`src/rtl/dmem_wait_bridge_pkg.sv`:
```
// Shared types and constants for the processor-to-dmem wait-state bridge.
package dmem_bridge_pkg;

    // State encodings
    localparam logic [1:0] IDLE_ENC   = 2'd0;
    localparam logic [1:0] WAIT_ENC   = 2'd1;
    localparam logic [1:0] ACCESS_ENC = 2'd2;
    localparam logic [1:0] RESP_ENC   = 2'd3;

    typedef enum logic [1:0] {
        ST_IDLE   = IDLE_ENC,
        ST_WAIT   = WAIT_ENC,
        ST_ACCESS = ACCESS_ENC,
        ST_RESP   = RESP_ENC
    } state_e;

    // Captured request type
    typedef enum logic {
        REQ_RD = 1'b0,
        REQ_WR = 1'b1
    } req_type_e;

    // Width of a counter that must hold max(a, b); never narrower than 1 bit.
    function automatic int cnt_width(input int a, input int b);
        int m;
        m = (a > b) ? a : b;
        return (m < 1) ? 1 : $clog2(m + 1);
    endfunction

endpackage

```
`src/rtl/dmem_wait_bridge_if.sv`:
```
// Bus bundle between processor data port, bridge and dmem.
// slave = bridge view, master = environment (processor + dmem) view.
interface dmem_wait_bridge_if #(
    parameter int ADDR_WIDTH = 32,
    parameter int DATA_WIDTH = 32
) ();
    // Processor side
    logic [ADDR_WIDTH-1:0]   ip_data_addr;
    logic                    ip_data_wr;
    logic [DATA_WIDTH/8-1:0] ip_data_mask;
    logic [DATA_WIDTH-1:0]   ip_data_from_proc;
    logic                    ip_data_rd;
    logic                    op_data_valid;
    logic [DATA_WIDTH-1:0]   op_data_from_dmem;
    logic                    op_data_err;
    logic                    op_busy;
    // Memory side
    logic [ADDR_WIDTH-1:0]   op_mem_addr;
    logic                    op_mem_wr;
    logic [DATA_WIDTH/8-1:0] op_mem_mask;
    logic [DATA_WIDTH-1:0]   op_mem_wdata;
    logic                    op_mem_rd;
    logic                    ip_mem_valid;
    logic [DATA_WIDTH-1:0]   ip_mem_rdata;

    modport slave (
        input  ip_data_addr, ip_data_wr, ip_data_mask, ip_data_from_proc, ip_data_rd,
        output op_data_valid, op_data_from_dmem, op_data_err, op_busy,
        output op_mem_addr, op_mem_wr, op_mem_mask, op_mem_wdata, op_mem_rd,
        input  ip_mem_valid, ip_mem_rdata
    );

    modport master (
        output ip_data_addr, ip_data_wr, ip_data_mask, ip_data_from_proc, ip_data_rd,
        input  op_data_valid, op_data_from_dmem, op_data_err, op_busy,
        input  op_mem_addr, op_mem_wr, op_mem_mask, op_mem_wdata, op_mem_rd,
        output ip_mem_valid, ip_mem_rdata
    );
endinterface

```
`src/rtl/dmem_wait_bridge_down_counter.sv`:
```
// Loadable down-counter with zero/one flags; used for wait states and timeout.
module dmem_bridge_down_counter #(
    parameter int WIDTH = 2
) (
    input  logic             clk,
    input  logic             reset,
    input  logic             load_i,
    input  logic [WIDTH-1:0] load_val_i,
    input  logic             dec_i,
    output logic             zero_o,
    output logic             one_o
);
    logic [WIDTH-1:0] count_q;
    logic [WIDTH-1:0] count_d;

    // Load has priority; decrement stops at zero so the count never wraps.
    always_comb begin
        count_d = count_q;
        if (load_i) begin
            count_d = load_val_i;
        end else if (dec_i && (count_q != '0)) begin
            count_d = count_q - WIDTH'(1);
        end
    end

    // Count register
    always_ff @(posedge clk) begin
        if (reset) begin
            count_q <= '0;
        end else begin
            count_q <= count_d;
        end
    end

    assign zero_o = (count_q == '0);
    assign one_o  = (count_q == WIDTH'(1));

endmodule

```
`src/rtl/dmem_wait_bridge.sv`:
```
// Registered processor/dmem bridge: one request at a time, WAIT_CYCLES wait
// states before the single dmem access, one-cycle completion pulse, and a
// timeout error if dmem never returns read data.
module dmem_wait_bridge
    import dmem_bridge_pkg::*;
#(
    parameter int ADDR_WIDTH  = 32,
    parameter int DATA_WIDTH  = 32,
    parameter int WAIT_CYCLES = 2,
    parameter int TIMEOUT     = 15
) (
    input logic               clk,
    input logic               reset,
    dmem_wait_bridge_if.slave bus
);
    localparam int MASK_W = DATA_WIDTH / 8;
    localparam int CNT_W  = cnt_width(WAIT_CYCLES, TIMEOUT);
    localparam logic [CNT_W-1:0] WAIT_LOAD = CNT_W'(WAIT_CYCLES);
    localparam logic [CNT_W-1:0] TO_LOAD   = CNT_W'(TIMEOUT);

    state_e                  state_q, state_d;
    req_type_e               type_q, type_d;
    logic [ADDR_WIDTH-1:0]   addr_q, addr_d;
    logic [MASK_W-1:0]       mask_q, mask_d;
    logic [DATA_WIDTH-1:0]   wdata_q, wdata_d;
    logic [DATA_WIDTH-1:0]   rdata_q, rdata_d;
    logic                    err_q, err_d;

    logic accept;
    logic wait_dec, wait_zero, wait_one;
    logic to_dec, to_zero, to_one;

    // Wait-state counter: loaded when a request is accepted, counts down in WAIT.
    dmem_bridge_down_counter #(.WIDTH(CNT_W)) u_wait_cnt (
        .clk        (clk),
        .reset      (reset),
        .load_i     (accept),
        .load_val_i (WAIT_LOAD),
        .dec_i      (wait_dec),
        .zero_o     (wait_zero),
        .one_o      (wait_one)
    );

    // Timeout counter: loaded on accept, counts read ACCESS cycles without valid.
    dmem_bridge_down_counter #(.WIDTH(CNT_W)) u_to_cnt (
        .clk        (clk),
        .reset      (reset),
        .load_i     (accept),
        .load_val_i (TO_LOAD),
        .dec_i      (to_dec),
        .zero_o     (to_zero),
        .one_o      (to_one)
    );

    // Next-state and datapath capture logic.
    always_comb begin
        state_d  = state_q;
        type_d   = type_q;
        addr_d   = addr_q;
        mask_d   = mask_q;
        wdata_d  = wdata_q;
        rdata_d  = rdata_q;
        err_d    = err_q;
        accept   = 1'b0;
        wait_dec = 1'b0;
        to_dec   = 1'b0;
        case (state_q)
            ST_IDLE: begin
                err_d = 1'b0;
                if (bus.ip_data_wr || bus.ip_data_rd) begin
                    accept  = 1'b1;
                    addr_d  = bus.ip_data_addr;
                    mask_d  = bus.ip_data_mask;
                    wdata_d = bus.ip_data_from_proc;
                    // Write wins when both strobes are high.
                    type_d  = bus.ip_data_wr ? REQ_WR : REQ_RD;
                    state_d = (WAIT_CYCLES == 0) ? ST_ACCESS : ST_WAIT;
                end
            end
            ST_WAIT: begin
                wait_dec = 1'b1;
                // Zero check only guards against an unexpected empty count.
                if (wait_one || wait_zero) begin
                    state_d = ST_ACCESS;
                end
            end
            ST_ACCESS: begin
                if (type_q == REQ_WR) begin
                    state_d = ST_RESP;
                end else if (bus.ip_mem_valid) begin
                    rdata_d = bus.ip_mem_rdata;
                    state_d = ST_RESP;
                end else if (to_one || to_zero) begin
                    err_d   = 1'b1;
                    state_d = ST_RESP;
                end else begin
                    to_dec = 1'b1;
                end
            end
            ST_RESP: begin
                state_d = ST_IDLE;
            end
            default: begin
                state_d = ST_IDLE;
            end
        endcase
    end

    // State and captured-request registers.
    always_ff @(posedge clk) begin
        if (reset) begin
            state_q <= ST_IDLE;
            type_q  <= REQ_RD;
            addr_q  <= '0;
            mask_q  <= '0;
            wdata_q <= '0;
            rdata_q <= '0;
            err_q   <= 1'b0;
        end else begin
            state_q <= state_d;
            type_q  <= type_d;
            addr_q  <= addr_d;
            mask_q  <= mask_d;
            wdata_q <= wdata_d;
            rdata_q <= rdata_d;
            err_q   <= err_d;
        end
    end

    // Outputs decoded from registers only; address/mask/data stay stable for dmem.
    assign bus.op_busy           = (state_q != ST_IDLE);
    assign bus.op_data_valid     = (state_q == ST_RESP);
    assign bus.op_data_err       = (state_q == ST_RESP) && err_q;
    assign bus.op_data_from_dmem = rdata_q;
    assign bus.op_mem_wr         = (state_q == ST_ACCESS) && (type_q == REQ_WR);
    assign bus.op_mem_rd         = (state_q == ST_ACCESS) && (type_q == REQ_RD);
    assign bus.op_mem_addr       = addr_q;
    assign bus.op_mem_mask       = mask_q;
    assign bus.op_mem_wdata      = wdata_q;

endmodule
```
`src/flat_wrapper.sv`:
```
// flat-port wrapper written by rule: the top's interface ports become plain ports
module dmem_wait_bridge_flat import dmem_bridge_pkg::*;
#(
    parameter int ADDR_WIDTH  = 32,
    parameter int DATA_WIDTH  = 32,
    parameter int WAIT_CYCLES = 2,
    parameter int TIMEOUT     = 15
)
  (clk, reset, bus_ip_data_addr, bus_ip_data_wr, bus_ip_data_mask, bus_ip_data_from_proc, bus_ip_data_rd, bus_op_data_valid, bus_op_data_from_dmem, bus_op_data_err, bus_op_busy, bus_op_mem_addr, bus_op_mem_wr, bus_op_mem_mask, bus_op_mem_wdata, bus_op_mem_rd, bus_ip_mem_valid, bus_ip_mem_rdata);
  dmem_wait_bridge_if #(.ADDR_WIDTH(ADDR_WIDTH), .DATA_WIDTH(DATA_WIDTH)) bus_i ();
  input logic clk;
  input logic reset;
  input wire logic [$bits(bus_i.ip_data_addr)-1:0] bus_ip_data_addr;
  input wire logic [$bits(bus_i.ip_data_wr)-1:0] bus_ip_data_wr;
  input wire logic [$bits(bus_i.ip_data_mask)-1:0] bus_ip_data_mask;
  input wire logic [$bits(bus_i.ip_data_from_proc)-1:0] bus_ip_data_from_proc;
  input wire logic [$bits(bus_i.ip_data_rd)-1:0] bus_ip_data_rd;
  output wire logic [$bits(bus_i.op_data_valid)-1:0] bus_op_data_valid;
  output wire logic [$bits(bus_i.op_data_from_dmem)-1:0] bus_op_data_from_dmem;
  output wire logic [$bits(bus_i.op_data_err)-1:0] bus_op_data_err;
  output wire logic [$bits(bus_i.op_busy)-1:0] bus_op_busy;
  output wire logic [$bits(bus_i.op_mem_addr)-1:0] bus_op_mem_addr;
  output wire logic [$bits(bus_i.op_mem_wr)-1:0] bus_op_mem_wr;
  output wire logic [$bits(bus_i.op_mem_mask)-1:0] bus_op_mem_mask;
  output wire logic [$bits(bus_i.op_mem_wdata)-1:0] bus_op_mem_wdata;
  output wire logic [$bits(bus_i.op_mem_rd)-1:0] bus_op_mem_rd;
  input wire logic [$bits(bus_i.ip_mem_valid)-1:0] bus_ip_mem_valid;
  input wire logic [$bits(bus_i.ip_mem_rdata)-1:0] bus_ip_mem_rdata;
  assign bus_i.ip_data_addr = bus_ip_data_addr;
  assign bus_i.ip_data_wr = bus_ip_data_wr;
  assign bus_i.ip_data_mask = bus_ip_data_mask;
  assign bus_i.ip_data_from_proc = bus_ip_data_from_proc;
  assign bus_i.ip_data_rd = bus_ip_data_rd;
  assign bus_op_data_valid = bus_i.op_data_valid;
  assign bus_op_data_from_dmem = bus_i.op_data_from_dmem;
  assign bus_op_data_err = bus_i.op_data_err;
  assign bus_op_busy = bus_i.op_busy;
  assign bus_op_mem_addr = bus_i.op_mem_addr;
  assign bus_op_mem_wr = bus_i.op_mem_wr;
  assign bus_op_mem_mask = bus_i.op_mem_mask;
  assign bus_op_mem_wdata = bus_i.op_mem_wdata;
  assign bus_op_mem_rd = bus_i.op_mem_rd;
  assign bus_i.ip_mem_valid = bus_ip_mem_valid;
  assign bus_i.ip_mem_rdata = bus_ip_mem_rdata;
  dmem_wait_bridge #(.ADDR_WIDTH(ADDR_WIDTH), .DATA_WIDTH(DATA_WIDTH), .WAIT_CYCLES(WAIT_CYCLES), .TIMEOUT(TIMEOUT)) u_core (.clk(clk), .reset(reset), .bus(bus_i));
endmodule
```
`config.mk`:
```
export PLATFORM = ihp-sg13g2
export DESIGN_NAME = dmem_wait_bridge_flat
export DESIGN_NICKNAME = d
export VERILOG_FILES = /design/src/rtl/dmem_wait_bridge_pkg.sv /design/src/rtl/dmem_wait_bridge_if.sv /design/src/rtl/dmem_wait_bridge_down_counter.sv /design/src/rtl/dmem_wait_bridge.sv /design/src/flat_wrapper.sv
export SDC_FILE = /design/constraint.sdc
export NUM_CORES = 1
export LEC_CHECK = 0
export ABC_AREA = 1
export ABC_CLOCK_PERIOD_IN_PS = 900
export BUFFER_PORTS_ARGS = -buffer_cell sg13g2_buf_4
export CAP_MARGIN = 20
export CORE_ASPECT_RATIO = 0.5
export CORE_MARGIN = 20
export CORE_UTILIZATION = 45
export DETAILED_ROUTE_END_ITERATION = 16
export PLACE_DENSITY_LB_ADDON = 0.1
export SLEW_MARGIN = 20
export SYNTH_ARGS = -nofsm -noshare
export SYNTH_HDL_FRONTEND = slang
export SYNTH_SLANG_ARGS = --single-unit
```
`constraint.sdc`:
```
create_clock -name clk -period 0.9 [get_ports clk]
set_input_delay 0.18 -clock clk [delete_from_list [all_inputs] [get_ports clk]]
set_output_delay 0.18 -clock clk [all_outputs]
set_load 0.005 [all_outputs]
```
After elaboration in Yosys (flattened, before gate mapping)

Cells that the tools add are included.

Bits in registers: 112
Input port bits: 105
Output and inout bits: 105
Word-level logic and storage cells: 68

Add/sub/neg operators: 2
Eq/ne operators: 11
Mux-type cells: 22
Bitwise gates (word level): 1
Reduce and logical (&&, ||, !) cells: 22

Operators by type and width:

| operator                                                               | count |
|---|---|
| 2-bit two-way mux                                                      | 7 |
| 1-bit two-way mux                                                      | 11 |
| 4-bit by 1-bit equality test with 1-bit output (second input constant) | 2 |
| 4-bit zero test                                                        | 2 |
| 4-bit two-way mux                                                      | 2 |
| 2-bit case mux with 4 select lines                                     | 1 |
| 2-bit nonzero test                                                     | 4 |
| 4-bit nonzero test                                                     | 2 |
| 4-bit by 1-bit subtractor with 4-bit output (second input constant)    | 2 |
| 2-bit by 1-bit != test with 1-bit output (second input constant)       | 3 |
| 3-bit AND reduction                                                    | 2 |
| 1-bit logical AND                                                      | 5 |
| 2-bit equality test (second input constant)                            | 2 |
| 2-bit != test (second input constant)                                  | 2 |
| 4-bit by 2-bit != test with 1-bit output (second input constant)       | 1 |
| 4-bit AND reduction                                                    | 1 |
| 1-bit logical OR                                                       | 3 |
| 2-bit by 1-bit equality test with 1-bit output (second input constant) | 1 |
| 2-bit zero test                                                        | 1 |
| 1-bit case mux with 2 select lines                                     | 1 |
| 2-bit AND reduction                                                    | 1 |
| 2-bit OR reduction                                                     | 1 |
| 1-bit inverter                                                         | 1 |

Longest topological paths before layout

Word-level depth: 9
Depth in mapped cells: 8
Depth with buffers taken out: 7

Modules after synthesis

A second synthesis with hierarchy kept.

Cell total of the unflattened synthesis: 558
Area, all modules: 9199.0 um^2

Modules (own cells, without submodules):

| module                   | instances | cells an instance | area each (um^2) | seq. area each (um^2) |
|---|---|---|---|---|
| dmem_wait_bridge         | 1         | 484               | 8190.2           | 5094.8 |
| dmem_bridge_down_counter | 2         | 37                | 504.4            | 196.0 |

Least setup slack after synthesis

No wires, ideal clock.

Path kind: reg2reg
From: reg u_core.state_q[1]
To: reg u_core.rdata_q[10], in the netlist u_core.bus.op_data_from_dmem[10]
Data arrival time: 0.758 ns
Required time: 0.778 ns
Path slack: 0.019 ns
Cell stages (with the launch flop): 8
Path buffers: 2
Clock period less this slack: 0.881 ns
Path through: dfrbpq_1 nand2_2 nor2_2 nand2_1 buf_4 buf_8 o21ai_1 a21oi_1

Cells in the longest elaborated chain, start to end: 2

RTL lines:

| item                          | line                    | text |
|---|---|---|
| start: declaration            | dmem_wait_bridge.sv:21  | `state_e state_q, state_d;` |
| start signal: assignment      | dmem_wait_bridge.sv:120 | `state_q <= state_d;` |
| 2-bit equality test           | dmem_wait_bridge.sv:67  | `case (state_q)` |
| 3-bit AND reduction (no line) | -                       |  |
| end signal: assignment        | dmem_wait_bridge.sv:125 | `rdata_q <= rdata_d;` |
| end: declaration              | dmem_wait_bridge.sv:26  | `logic [DATA_WIDTH-1:0] rdata_q, rdata_d;` |

Every way passes these cells.
A chain may end at the register's enable or synchronous reset.

Final worst setup path

From: reg u_core.state_q[1]
To: reg u_core.addr_q[1], in the netlist u_core.bus.op_mem_addr[1]

Cells in the longest elaborated chain, start to end: 2

RTL lines:

| item                          | line                    | text |
|---|---|---|
| 2-bit zero test               | dmem_wait_bridge.sv:67  |  |
| 2-bit AND reduction (no line) | -                       |  |
| end signal: assignment        | dmem_wait_bridge.sv:122 | `addr_q <= addr_d;` |
| end: declaration              | dmem_wait_bridge.sv:23  | `logic [ADDR_WIDTH-1:0] addr_q, addr_d;` |

Every way passes these cells.

==> metrics <==
LEAKAGE 374.7 nW; switch share 0.1902; Unique masters post-synth 22; Core Region 18820 um^2; Worst-path clk slew 30 ps; Power Density 963.4 nW/um^2; Metal4 Usage GRT 0; clk_skew 5.740 ps; fmax 924.2 MHz; area of the multi-input gates 2546 um^2; clock latency at the later pin of the worst-skew pair 300 ps; Metal3 usage 0.1340; register area share after synthesis 0.6118; syn avg cell area 16.80 um^2; die width 239.7 um; RR Startpoint u_core.state_q[1]; Remaining DRCs 0; cell with the most instances after synthesis inv_1; # setup viols final 116; vias in the first global route 4784; global-route wire length before repair 33930 um; # rows 25; tapcells inserted 0; port buffer count 209; GRT Total Usage 0.08941; slowest cell delay on critical path 210 ps; cell internal pwr 12.31 mW; crit start category register; WP data required 1080 ps; crit path kind register to register; cell mode on critical path buf_8; dominant cell type by area after synthesis dfrbpq_1; clk buf depth 2; die area 33510 um^2; Critical Path AT 1260 ps; CP startpoint u_core.state_q[1]; Die Y 139.8 um; root buffer cell buf_8; setup slack, reg-to-reg -180 ps; Psw 2.891 mW; failing checks fanout limit, setup timing; max-fanout violation count 1; PnR worst setup slack -182.0 ps; HP Start bus_ip_data_addr[21]; gr busiest metal Metal2; area grow syn2layout 75.93%; area occupied by registers 5490 um^2; hold crit path type primary input to register; post-DR vias/cell 4.900; number of diodes 0; Buf+Inv Stages, Crit Path 5; filler instances 642; power share of the combinational group 0.223; share of layout cells above drive strength 1 0.3691; DRT iter0 DRCs 228; Mapped Cells 534; Routed WL 24080 um; Least-Margin Pin Slew 178.9 ps; total vias in the final route 4660; Mapped Area 8969 um^2; Synth top area share 0.6118; # hold bufs at CTS 0; Remaining Overflow, GRT 0; top cells by count, synth inv_1, dfrbpq_1, a21oi_1, o21ai_1, nand2_1; Final Cycle Share 1.202; CTS tree built; GP Congestion 0.5879; crit path cell chain buf_8 > nor2_2 > nand2_2 > buf_8 > buf_16 > buf_16 > buf_8 > o21ai_1 > a21oi_1; Crit. End Element register; Fin. Hold Viols 0; final slew viol count 0; synth warn 1; Inserted Clock Buffers 17; Num Clock Sinks 112; Crit Path Max Fanout 6; Routed WL per cell 25.32 um; clock share of power 0.268; htree depth 4; CP top delay family buffers and inverters; outcome complete, but fails checks; slowest CP cell dfrbpq_2; HPWL after detailed placement 17520 um; post-layout min period 1082 ps; Pre-Repair DR Iteration Count 4; DRT antenna net count 0; largest net degree at the start of global routing 17; #FFs+latches synth 112; RSZ-0062 raised after global routing yes; Max-slew headroom 0.9287; Power Total 15.20 mW; Nets 1058; IO Pins 210; final core occ 0.8382; synth top area cells dfrbpq_1, a21oi_1, o21ai_1, inv_1, buf_4; antenna violations before repair 0; GR Util Metal2 0.2360; Max IR drop VDD 15.48 mV; Reg power frac 0.508; Main synth FF type dfrbpq_1; worst-case hold slack 74.61 ps; Starting Density 0.4764; Max Cap Viol 0
## power by group through the flow
stage / registers, mW / logic, mW / clock network (mW)
after global placement: 7.76 / 2.21 / 0
final: 7.73 / 3.39 / 4.08
after global routing: 7.77 / 3.62 / 4.30
after floorplan: 7.73 / 0.865 / 0
after CTS: 7.72 / 3.20 / 4.12
after detailed placement: 7.78 / 2.27 / 0
## per-stage QoR
stage                     instances  TNS [ps]  worst slack [ps]  instance area, um^2
final                           951    -12410            -182.0                15780
after global placement          906     -5191            -88.74                13400
after detailed placement        907     -7765            -234.7                13410
after floorplan                 645         0             19.38                 9774
after CTS                       947     -6292            -168.7                15490
after global routing            951    -20070            -259.3                15780
## routing by layer
metal / wire length (um) / vias up / share of wire
Metal1: - / 2540 / -
Metal2: 14180 / 2034 / 0.59
Metal3: 9425 / 86 / 0.39
Metal4: 472 / 0 / 0.020
Metal5: 0 / - / 0
## state kept, by name, indices dropped and copies added (netlist names)
signal                        count
u_core.bus.op_data_from_dmem     32
u_core.bus.op_mem_addr           32
u_core.bus.op_mem_mask            4
u_core.bus.op_mem_wdata          32
u_core.err_q                      1
u_core.state_q                    2
u_core.type_q                     1
u_core.u_to_cnt.count_q           4
u_core.u_wait_cnt.count_q         4
## area by class of cell
cell class | count | share of cell area
inverters | 117 | 0.04117
clock buffers | 17 | 0.04749
flip-flops and latches | 112 | 0.3480
repair buffers | 323 | 0.3505
multi-input cells | 270 | 0.1613
tie cells | 112 | 0.05152
## timing repair
item | in CTS | in global routing
setup buffers | 23 | 7
pin swaps | 30 | 32
setup endpoints to repair | 106 | 117
gates resized for setup | 122 | 36
## cells in the final DEF (no fill, tap or decap)
cell type	n
o21ai_1	104
buf_8	36
dfrbpq_1	110
or2_1	1
inv_4	1
a21oi_2	10
nor2_1	4
buf_4	208
and2_1	1
inv_2	4
nand2_2	11
nor3_2	3
buf_2	21
tiehi	112
dfrbpq_2	2
nor2_2	10
nand3_1	12
inv_1	112
nor2b_2	1
buf_1	31
nand4_1	1
buf_16	44
nor2b_1	2
a21oi_1	97
xor2_1	1
nand2_1	12
## kinds of logic (layout without fill, tap and decap cells)
kind of cell / after synthesis / after routing / synth area share
flip-flops: 112 / 112 / 0.6118
XOR/XNOR: 1 / 1 / 0.001618
buffers and inverters: 151 / 457 / 0.1190
AO/OA/AOI/OAI: 211 / 211 / 0.2134
AND/OR/NAND/NOR: 58 / 58 / 0.05341
other: 1 / 112 / 0.0008092
## final timing paths
check                           cells after the start                     endpoint
worst max-delay path                                9    u_core.bus.op_mem_addr[1]
worst max register to register                      9    u_core.bus.op_mem_addr[1]
worst min register to register                      2  u_core.bus.op_mem_wdata[29]
worst min-delay path                                3   u_core.bus.op_mem_addr[21]
## worst register-to-register path: cells and delay by family (launching register included)
family / cells / stage delay [ps]
buffers and inverters: 5 / 410
and+or+nand+nor: 2 / 160
AOI/OAI and AO/OA: 2 / 170
DFF: 1 / 210
No activity file was read; power rests on OpenSTA's default activity.
